--- src/rtl/prime_candidate_seq.sv ---
// rtl/prime_candidate_seq.sv - odd candidate builder and search controller feeding miller_rabin
module prime_candidate_seq #(
  parameter int WORDSIZE  = 31,
  parameter int RAND_W    = 16,
  parameter int MAX_TRIES = 1024,
  localparam int NWORDS   = (WORDSIZE + RAND_W - 1) / RAND_W,
  localparam int TRIES_W  = $clog2(MAX_TRIES + 1)
) (
  input  logic                clk,
  input  logic                reset,
  input  logic                start,
  input  logic [RAND_W-1:0]   rand_in,
  input  logic                mr_finish,
  input  logic                mr_prime,
  output logic [WORDSIZE-1:0] candidate,
  output logic                mr_reset,
  output logic                busy,
  output logic                prime_valid,
  output logic [WORDSIZE-1:0] prime_out,
  output logic                fail,
  output logic [TRIES_W-1:0]  tries
);

  localparam int WIDX_W = (NWORDS > 1) ? $clog2(NWORDS) : 1;
  localparam int WIDE_W = NWORDS * RAND_W;

  typedef enum logic [2:0] {
    S_IDLE,
    S_GATHER,
    S_WAIT,
    S_STEP,
    S_DONE,
    S_FAIL
  } state_t;

  state_t              state_q, state_d;
  logic [WORDSIZE-1:0] cand_q, cand_d;
  logic [WORDSIZE-1:0] prime_out_q, prime_out_d;
  logic [TRIES_W-1:0]  tries_q, tries_d;
  logic [WIDX_W-1:0]   widx_q, widx_d;
  logic                mr_reset_q, mr_reset_d;
  logic                prime_valid_q, prime_valid_d;
  logic                fail_q, fail_d;
  logic                blank_q, blank_d;
  logic [WIDE_W-1:0]   wide;

  // State and datapath registers; async reset returns everything to idle with miller_rabin held in reset
  always_ff @(posedge clk or posedge reset) begin
    if (reset) begin
      state_q       <= S_IDLE;
      cand_q        <= '0;
      prime_out_q   <= '0;
      tries_q       <= '0;
      widx_q        <= '0;
      mr_reset_q    <= 1'b1;
      prime_valid_q <= 1'b0;
      fail_q        <= 1'b0;
      blank_q       <= 1'b1;
    end else begin
      state_q       <= state_d;
      cand_q        <= cand_d;
      prime_out_q   <= prime_out_d;
      tries_q       <= tries_d;
      widx_q        <= widx_d;
      mr_reset_q    <= mr_reset_d;
      prime_valid_q <= prime_valid_d;
      fail_q        <= fail_d;
      blank_q       <= blank_d;
    end
  end

  // Next-state logic: gather words, wait for a verdict (ignoring its first cycle), step or finish
  always_comb begin
    state_d       = state_q;
    cand_d        = cand_q;
    prime_out_d   = prime_out_q;
    tries_d       = tries_q;
    widx_d        = widx_q;
    prime_valid_d = 1'b0;
    fail_d        = 1'b0;

    // candidate with the current random word dropped into slot widx_q; bits past WORDSIZE fall off
    wide = '0;
    wide[WORDSIZE-1:0] = cand_q;
    wide[int'(widx_q)*RAND_W +: RAND_W] = rand_in;

    case (state_q)
      S_IDLE, S_DONE, S_FAIL: begin
        if (start) begin
          state_d = S_GATHER;
          tries_d = '0;
          widx_d  = '0;
        end
      end
      S_GATHER: begin
        cand_d = wide[WORDSIZE-1:0];
        if (widx_q == WIDX_W'(NWORDS - 1)) begin
          cand_d[0]          = 1'b1;
          cand_d[WORDSIZE-1] = 1'b1;
          widx_d             = '0;
          state_d            = S_WAIT;
        end else begin
          widx_d = widx_q + 1'b1;
        end
      end
      S_WAIT: begin
        if (!blank_q && mr_finish) begin
          tries_d = tries_q + 1'b1;
          if (mr_prime) begin
            prime_out_d   = cand_q;
            prime_valid_d = 1'b1;
            state_d       = S_DONE;
          end else if (tries_d == TRIES_W'(MAX_TRIES)) begin
            fail_d  = 1'b1;
            state_d = S_FAIL;
          end else begin
            state_d = S_STEP;
          end
        end
      end
      S_STEP: begin
        if (&cand_q) begin
          widx_d  = '0;
          state_d = S_GATHER;
        end else begin
          cand_d  = cand_q + WORDSIZE'(2);
          state_d = S_WAIT;
        end
      end
      default: state_d = S_IDLE;
    endcase

    mr_reset_d = (state_d != S_WAIT);
    blank_d    = (state_q != S_WAIT);
  end

  assign candidate   = cand_q;
  assign mr_reset    = mr_reset_q;
  assign busy        = (state_q == S_GATHER) || (state_q == S_WAIT) || (state_q == S_STEP);
  assign prime_valid = prime_valid_q;
  assign prime_out   = prime_out_q;
  assign fail        = fail_q;
  assign tries       = tries_q;

endmodule

--- config.mk ---
export PLATFORM = ihp-sg13g2
export DESIGN_NAME = prime_candidate_seq
export DESIGN_NICKNAME = d
export VERILOG_FILES = /design/src/rtl/prime_candidate_seq.sv
export SDC_FILE = /design/constraint.sdc
export NUM_CORES = 1
export LEC_CHECK = 0
export BUFFER_PORTS_ARGS = -buffer_cell sg13g2_buf_2
export CAP_MARGIN = 20
export CORE_UTILIZATION = 55
export DETAILED_ROUTE_END_ITERATION = 10
export HOLD_SLACK_MARGIN = 0.12
export PLACE_DENSITY = 0.9
export SYNTH_ARGS = -nofsm -noshare
export SYNTH_HDL_FRONTEND = slang
export SYNTH_SLANG_ARGS = --single-unit
--- constraint.sdc ---
create_clock -name clk -period 2.15 [get_ports clk]
set_clock_uncertainty 0.05 [all_clocks]
set_input_delay 0 -clock clk [delete_from_list [all_inputs] [get_ports clk]]
set_output_delay 0 -clock clk [all_outputs]
set_load 0.03 [all_outputs]
==> results of run 1 <==
cell type report:
cell class / count / share of cell area (%)
clock buffers: 17 / 4.24
multi-input cells: 291 / 33.6
flip-flops and latches: 81 / 42.9
inverters: 29 / 1.71
repair buffers: 158 / 16.6
clock inverters: 15 / 0.883
kinds of logic after synthesis:
family	synth area share (%)
AOI/OAI and AO/OA	15.7
xor gates and xnor gates	0.940
buffers and inverters	8.30
DFF	51.4
muxes	7.55
and+or+nand+nor	16.1
placed cells by master, fill, tap and decap left out, drive strengths merged:
master / n
buf: 152
dfrbpq: 81
inv: 44
a21oi: 42
o21ai: 41
nor2: 35
mux2: 32
nand2: 24
dlygate4sd3: 23
a22oi: 21
nand3: 14
a21o: 12
nand2b: 10
nor4: 9
nor3: 9
nand4: 8
nor2b: 7
and2: 5
xnor2: 5
and4: 5
and3: 4
nand3b: 4
a221oi: 3
or2: 1
path summary, 6_finish.rpt:
check                                 to  slack, ns  cells past startpoint
min in group asynchronous  candidate[30]       0.35                      3
setup / recovery           candidate[11]       0.20                      7
setup reg to reg           candidate[11]       0.20                      7
max in group asynchronous  prime_out[11]       1.07                      6
hold / removal              candidate[0]       0.20                      4
hold reg to reg             prime_out[7]       0.27                      1
report_power, final:
part	switching [mW]	internal [mW]
clock network	0.412	0.582
logic	1.41	0.814
registers	0.368	2.86
sequential cells by signal, summed over array words and instances, names as in the netlist:
register     flops
tries           11
prime_valid      1
fail             1
state_q          3
blank_q          1
widx_q           1
prime_out       31
mr_reset         1
candidate       31
metrics by stage:
step                      cells  util (%)  instance area (um^2)  power (mW)  setup WS (ns)
final                       591      69.0                  9240        6.45          0.205
after global placement      536      62.7                  8400        5.34          0.438
after CTS                   591      69.0                  9240        6.44          0.318
after detailed placement    536      62.7                  8400        5.41          0.335
after global routing        591      69.0                  9240        6.76          0.101
after floorplan             433         -                  7720        4.82          0.472
timing repair:
action,CTS,global route
endpoints found under the setup margin,0,0
hold buffers,23,0
hold endpoints to repair,48,0
setup buffers,0,0
layer usage:
layer,up-vias,global-route usage (%)
Metal5,-,0
Metal4,8,0.290
Metal3,169,14.2
Metal2,1796,25.1
Metal1,1894,-
critical path: cells and delay by family, from the launching register on:
kind / cells / cell delay [ns]
AOI/OAI and AO/OA: 3 / 0.45
buffers and inverters: 1 / 0.19
and+or+nand+nor: 3 / 0.88
DFF: 1 / 0.26
==> impl_metrics.env, run 1 <==
export IMPL_status="finished, violations left"
export IMPL_violations="fanout limit"
export IMPL_yosysMostFrequentCell="dfrbpq_1"
export IMPL_timing_rr_start="candidate[1]"
export IMPL_coreArea_um2=13400
export IMPL_grt_pass1_wl_um=25800
export IMPL_min_path_type="in2reg"
export IMPL_antenna_found_initial=0
export IMPL_yosysTopAreaCellShare_pct=51.4
export IMPL_vias=3867
export IMPL_synth_area_per_cell_um2=17.8
export IMPL_worst_setup_path_type="reg2reg"
export IMPL_rsz0062_at_grt="false"
export IMPL_slew_viol_final=0
export IMPL_fp_dieH_um=153
export IMPL_top_level_ports=98
export IMPL_tapCellCount=0
export IMPL_viasPerCell=6.54
export IMPL_dr_wl_metal3_um=7050
export IMPL_clock_path_buffers=2
export IMPL_multi_input_area_um2=3110
export IMPL_clk_latency_ns=0.34
export IMPL_synth_nets=454
export IMPL_die_area_um2=23600
export IMPL_grt_overflow_total=0
export IMPL_drive_gt1_share_pct=22.3
export IMPL_post_route_period_util_pct=90.5
export IMPL_synth_area_leaders="dfrbpq_1 (51%), mux2_1 (7.3%), o21ai_1 (4.8%)"
export IMPL_wl_metal4_um=884
export IMPL_seqCellArea_um2=3970
export IMPL_end_kind="flop"
export IMPL_num_rows=30
export IMPL_fin_crit_ns=1.95
export IMPL_root_buffer="buf_4"
export IMPL_p_per_area_nw_per_um2=697
export IMPL_maxCapViolCount=0
export IMPL_antenna_cells=0
export IMPL_grt_pass1_vias=3755
export IMPL_worstPathRequired_ns=2.31
export IMPL_die_w_um=153
export IMPL_routedWlPerCell_um=28.1
export IMPL_wirelength_metal2_um=8600
export IMPL_startpoint="candidate[1]"
export IMPL_cp_slowest_cell="nand4_1"
export IMPL_timing_setup_tns_ns=0
export IMPL_cts_tree="built"
export IMPL_clk_pin_slew_worst_paths_ns=0.04
export IMPL_worstPathArrival_ns=2.10
export IMPL_relSlewSlack_pct=87.7
export IMPL_hold_viol_final=0
export IMPL_drv_fanout=1
export IMPL_syn_inst=433
export IMPL_min_from="rand_in[0]"
export IMPL_worst_pin_slew_ns=0.309
export IMPL_clock_sinks=81
export IMPL_nets=599
export IMPL_gr_usage_all_layers_pct=9.56
export IMPL_setup_viol=0
export IMPL_grt_start_max_net_pins=17
export IMPL_peakVddDrop_mv=8.88
export IMPL_ys_ff_latch=81
export IMPL_cts_htree_levels=4
export IMPL_p_leak_nw=325
export IMPL_firstDrtPassIters=5
export IMPL_timing_hold_ws_ns=0.198
export IMPL_cts_buffers=17
export IMPL_io_buffers=97
export IMPL_critPathMaxFanout=8
export IMPL_initial_core_util_pct=57.6
export IMPL_fill_cells=614
export IMPL_postRouteAntennaNets=0
export IMPL_drtIter0Drc=293
export IMPL_place_congestion=0.499
export IMPL_syn_to_final_growth_pct=19.8
export IMPL_synth_area_um2=7720
export IMPL_synth_area_leader_cell="dfrbpq_1"
export IMPL_start_kind="flop"
export IMPL_top_layer="Metal5"
export IMPL_synth_distinct_cells=34
export IMPL_drc_errors=0
export IMPL_ys_warn_count=1
export IMPL_fmax_ghz=0.514
export IMPL_ys_flop_type="dfrbpq_1"
export IMPL_cts_repair_resized=0
export IMPL_max_stage_delay_ns=0.31
export IMPL_path_cells="and4_1 > nand4_1 > nor4_2 > a21oi_1 > buf_1 > o21ai_1 > a22oi_1"
export IMPL_wl_um=16600
export IMPL_dp_final_hpwl_um=12400
export IMPL_synthTopCellsByCount="dfrbpq_1 (81), o21ai_1 (41), a21oi_1 (36)"
export IMPL_ys_seq_area_share_pct=51.4
Power figures use the tool's default switching activity.
==> inputs of run 2 (changes only) <==
--- a/config.mk
+++ b/config.mk
@@ -7,7 +7,9 @@
 export LEC_CHECK = 0
 export BUFFER_PORTS_ARGS = -buffer_cell sg13g2_buf_2
 export CAP_MARGIN = 20
+export CORE_MARGIN = 20
 export CORE_UTILIZATION = 55
+export CTS_BUF_LIST = sg13g2_buf_16
 export DETAILED_ROUTE_END_ITERATION = 10
 export HOLD_SLACK_MARGIN = 0.12
 export PLACE_DENSITY = 0.9
==> impl_metrics.env, run 2 (synthesized netlist as in run 1, its figures left out) <==
export IMPL_critPathMaxFanout=8
export IMPL_postCtsHoldBufs=20
export IMPL_cts_repair_resized=0
export IMPL_dr_wl_metal3_um=7010
export IMPL_end_kind="flop"
export IMPL_fill_cells=564
export IMPL_min_path_type="in2reg"
export IMPL_timing_setup_tns_ns=0
export IMPL_die_area_um2=25100
export IMPL_hold_viol_final=0
export IMPL_mostFrequentLayoutCells="buf_2 (98), dfrbpq_1 (81), inv_1 (44)"
export IMPL_maxCapViolCount=0
export IMPL_path_cells="and4_1 > nand4_1 > nor4_2 > a21o_2 > buf_1 > nand2_2 > a221oi_1"
export IMPL_cp_slowest_cell="nor4_2"
export IMPL_root_buffer="buf_16"
export IMPL_violations="fanout limit"
export IMPL_final_common_cell="buf_2"
export IMPL_cts_setup_buffers=0
export IMPL_clk_latency_ns=0.21
export IMPL_clock_path_buffers=2
export IMPL_syn_to_final_growth_pct=24.0
export IMPL_fp_dieH_um=158
export IMPL_fmax_ghz=0.537
export IMPL_dp_cells=536
export IMPL_startpoint="candidate[1]"
export IMPL_fin_crit_ns=1.86
export IMPL_grt_start_max_net_pins=17
export IMPL_wl_um=18100
export IMPL_min_from="mr_prime"
export IMPL_postRouteAntennaNets=0
export IMPL_antenna_found_initial=0
export IMPL_timing_rr_start="candidate[1]"
export IMPL_grt_pass1_vias=3801
export IMPL_viasPerCell=6.82
export IMPL_start_kind="flop"
export IMPL_finalPower_mw=7.22
export IMPL_slew_viol_final=0
export IMPL_worstPathArrival_ns=1.87
export IMPL_grt_overflow_total=0
export IMPL_drive_gt1_share_pct=22.3
export IMPL_worst_pin_slew_ns=0.356
export IMPL_worst_setup_path_type="reg2reg"
export IMPL_initial_core_util_pct=57.6
export IMPL_post_route_period_util_pct=86.6
export IMPL_peakVddDrop_mv=7.96
export IMPL_rsz0062_at_grt="false"
export IMPL_place_congestion=0.535
export IMPL_dp_final_hpwl_um=13200
export IMPL_gr_usage_all_layers_pct=9.64
export IMPL_cts_buffers=17
export IMPL_cts_htree_levels=4
export IMPL_seqCellArea_um2=3970
export IMPL_top_level_ports=98
export IMPL_num_rows=30
export IMPL_clk_pin_slew_worst_paths_ns=0.03
export IMPL_max_stage_delay_ns=0.29
export IMPL_antenna_cells=0
export IMPL_die_w_um=158
export IMPL_finalNonFillerCells=588
export IMPL_clock_sinks=81
export IMPL_tapCellCount=0
export IMPL_multi_input_area_um2=3110
export IMPL_nets=596
export IMPL_routedWlPerCell_um=30.8
export IMPL_cts_tree="built"
export IMPL_firstDrtPassIters=5
export IMPL_wirelength_metal2_um=9330
export IMPL_worstPathRequired_ns=2.16
export IMPL_setup_viol=0
export IMPL_p_leak_nw=320
export IMPL_grt_pass1_wl_um=27500
export IMPL_drtIter0Drc=451
export IMPL_drc_errors=0
export IMPL_p_per_area_nw_per_um2=754
export IMPL_vias=4013
export IMPL_coreArea_um2=13400
export IMPL_wl_metal4_um=1740
export IMPL_io_buffers=97
export IMPL_status="finished, violations left"
export IMPL_relSlewSlack_pct=85.8
export IMPL_drv_fanout=1
[run 2: cell types whose count changed in the layout (fill, tap and decap cells not counted), sizes merged]
| cell | previous run | this run |
|---|---|---|
| dlygate4sd3 | 23 | 20 |
[run 2: final timing paths]
| kind | to | depth (start not counted) | slack [ns] |
|---|---|---|---|
| worst min register to register | prime_out[11] | 1 | 0.26 |
| min in group asynchronous | candidate[24] | 3 | 0.47 |
| worst max-delay path | candidate[1] | 7 | 0.29 |
| worst min-delay path | fail | 3 | 0.26 |
| worst max register to register | candidate[1] | 7 | 0.29 |
| max in group asynchronous | candidate[6] | 5 | 1.04 |
[run 2: per-layer routing]
| layer | part of all wire [%] | track usage (%) |
|---|---|---|
| Metal2 | 51 | 27.0 |
| Metal3 | 39 | 12.6 |
| Metal4 | 9.6 | 0.986 |
| Metal5 | 0.20 | 0 |
[run 2: worst max-delay path: cells and delay by family, from the launching register on]
kind | cells | cell delay, ns
buf+inv | 1 | 0.16
simple gates | 4 | 0.86
flops | 1 | 0.27
compound gates | 2 | 0.36
[run 2: through the flow]
stage          cell area (um^2)  util (%)  hold slack, ns  setup WS (ns)
3_3_place_gp               8390      62.7          0.0955          0.463
2_1_floorplan              7720         -         0.00585          0.472
3_5_place_dp               8390      62.7           0.102          0.339
4_1_cts                    9570      71.5           0.241          0.340
6_report                   9570      71.5           0.256          0.289
5_1_grt                    9570      71.5           0.268          0.208
[run 2: final cells by class]
type	count	share of cell area [%]
clock buffer	17	8.06
sequential	81	41.5
multi-input combinational	291	32.5
timing repair buffer	155	15.5
inverter	29	1.65
clock inverter	15	0.853
[run 2: report_power, final]
part,internal [mW],switching (mW)
Combinational,0.815,1.45
Sequential,2.87,0.401
Clock,1.16,0.516
Total,4.84,2.37
==> inputs of run 3 (changes only) <==
--- a/config.mk
+++ b/config.mk
@@ -12,7 +12,7 @@
 export CTS_BUF_LIST = sg13g2_buf_16
 export DETAILED_ROUTE_END_ITERATION = 10
 export HOLD_SLACK_MARGIN = 0.12
-export PLACE_DENSITY = 0.9
+export PLACE_DENSITY = 0.92
 export SYNTH_ARGS = -nofsm -noshare
 export SYNTH_HDL_FRONTEND = slang
 export SYNTH_SLANG_ARGS = --single-unit
==> impl_metrics.env, run 3 (synthesized netlist as in run 1, its figures left out) <==
export IMPL_hold_viol_final=0
export IMPL_peakVddDrop_mv=10.2
export IMPL_cp_slowest_cell="nor4_2"
export IMPL_final_util_pct=71.7
export IMPL_multi_input_area_um2=3110
export IMPL_fill_cells=568
export IMPL_vias=3958
export IMPL_dp_cells=535
export IMPL_dr_wl_metal3_um=7250
export IMPL_mostFrequentLayoutCells="buf_2 (99), dfrbpq_1 (81), inv_1 (44)"
export IMPL_setup_viol=0
export IMPL_drtIter0Drc=374
export IMPL_antenna_found_initial=0
export IMPL_rsz0062_at_grt="false"
export IMPL_worstPathArrival_ns=1.94
export IMPL_worst_setup_path_type="reg2reg"
export IMPL_gr_usage_all_layers_pct=9.64
export IMPL_grt_overflow_total=0
export IMPL_path_cells="and4_1 > nand4_1 > nor4_2 > a21oi_1 > buf_1 > a21oi_1 > a21oi_1"
export IMPL_drc_errors=0
export IMPL_p_leak_nw=317
export IMPL_drv_fanout=1
export IMPL_clock_path_buffers=2
export IMPL_grt_pass1_vias=3948
export IMPL_nets=597
export IMPL_initial_core_util_pct=57.6
export IMPL_critPathMaxFanout=8
export IMPL_grt_pass1_wl_um=27600
export IMPL_coreArea_um2=13400
export IMPL_worst_pin_slew_ns=0.412
export IMPL_seqCellArea_um2=3970
export IMPL_antenna_cells=0
export IMPL_fp_dieH_um=158
export IMPL_maxCapViolCount=0
export IMPL_root_buffer="buf_16"
export IMPL_drive_gt1_share_pct=22.4
export IMPL_end_kind="flop"
export IMPL_relSlewSlack_pct=83.6
export IMPL_slew_viol_final=0
export IMPL_post_route_period_util_pct=88.9
export IMPL_wl_metal4_um=1420
export IMPL_grt_start_max_net_pins=17
export IMPL_die_w_um=158
export IMPL_worstPathRequired_ns=2.18
export IMPL_viasPerCell=6.72
export IMPL_cts_htree_levels=4
export IMPL_postRouteAntennaNets=0
export IMPL_fin_ws_ns=0.238
export IMPL_finalPower_mw=7.18
export IMPL_max_stage_delay_ns=0.32
export IMPL_cts_tree="built"
export IMPL_clock_sinks=81
export IMPL_die_area_um2=25100
export IMPL_clk_pin_slew_worst_paths_ns=0.03
export IMPL_tapCellCount=0
export IMPL_timing_setup_tns_ns=0
export IMPL_crit_path_frequent_cell="a21oi_1"
export IMPL_violations="fanout limit"
export IMPL_place_congestion=0.531
export IMPL_io_buffers=97
export IMPL_start_kind="flop"
export IMPL_syn_to_final_growth_pct=24.4
export IMPL_num_rows=30
export IMPL_p_per_area_nw_per_um2=748
export IMPL_status="finished, violations left"
export IMPL_routedWlPerCell_um=30.2
export IMPL_fin_crit_ns=1.91
export IMPL_dp_final_hpwl_um=13000
export IMPL_final_common_cell="buf_2"
export IMPL_clk_latency_ns=0.21
export IMPL_wl_um=17800
export IMPL_top_level_ports=98
export IMPL_dp_slack_ns=0.345
export IMPL_cts_repair_resized=0
export IMPL_min_path_type="reg2reg"
export IMPL_fmax_ghz=0.523
export IMPL_cts_buffers=17
export IMPL_firstDrtPassIters=4
export IMPL_wirelength_metal2_um=9060
export IMPL_finalNonFillerCells=589
-- run 3: changes by cell type in the layout (fill, tap and decap cells not counted) --
cell           before  now
buf_2              98   99
buf_1              37   35
dlygate4sd3_1      20   22
-- run 3: worst paths after layout --
kind / start / endpoint / slack (ns) / depth (start not counted)
setup / recovery: candidate[1] / candidate[7] / 0.24 / 7
hold / removal: prime_out[14] / prime_out[14] / 0.26 / 1
setup reg to reg: candidate[1] / candidate[7] / 0.24 / 7
hold reg to reg: prime_out[14] / prime_out[14] / 0.26 / 1
max in group asynchronous: reset / prime_out[10] / 1.01 / 5
min in group asynchronous: reset / tries[10] / 0.44 / 3
-- run 3: repair_timing --
| item | 4_1_cts | 5_1_grt |
|---|---|---|
| hold endpoints to repair | 44 | 0 |
| hold buffers | 22 | 0 |
| setup buffers | 0 | 0 |
-- run 3: worst max-delay path: cells and delay by family, from the launching register on --
family,cells,cell delay [ns]
AO/OA/AOI/OAI,3,0.43
AND/OR/NAND/NOR,3,0.84
flip-flops,1,0.25
buffers and inverters,1,0.20
-- run 3: metrics by stage --
stage | instance area (um^2) | hold WS, ns
2_1_floorplan | 7720 | 0.00585
3_3_place_gp | 8390 | 0.0900
3_5_place_dp | 8390 | 0.0982
4_1_cts | 9600 | 0.266
5_1_grt | 9600 | 0.274
6_report | 9600 | 0.263
-- run 3: layer usage --
layer	GRT usage [%]	part of all wire, %
Metal4	0.914	8.0
Metal2	25.4	51
Metal5	0	0.24
Metal3	13.8	41
-- run 3: layout make-up --
class                           instances  area share (%)
Inverter                               29            1.64
Multi-Input combinational cell        291            32.4
Sequential cell                        81            41.3
Timing Repair Buffer                  156            15.7
Clock buffer                           17            8.03
Clock inverter                         15           0.851
-- run 3: power by group --
part           internal (mW)  switching [mW]
logic                  0.813            1.43
registers               2.87           0.392
clock network           1.16           0.515
total                   4.84            2.34
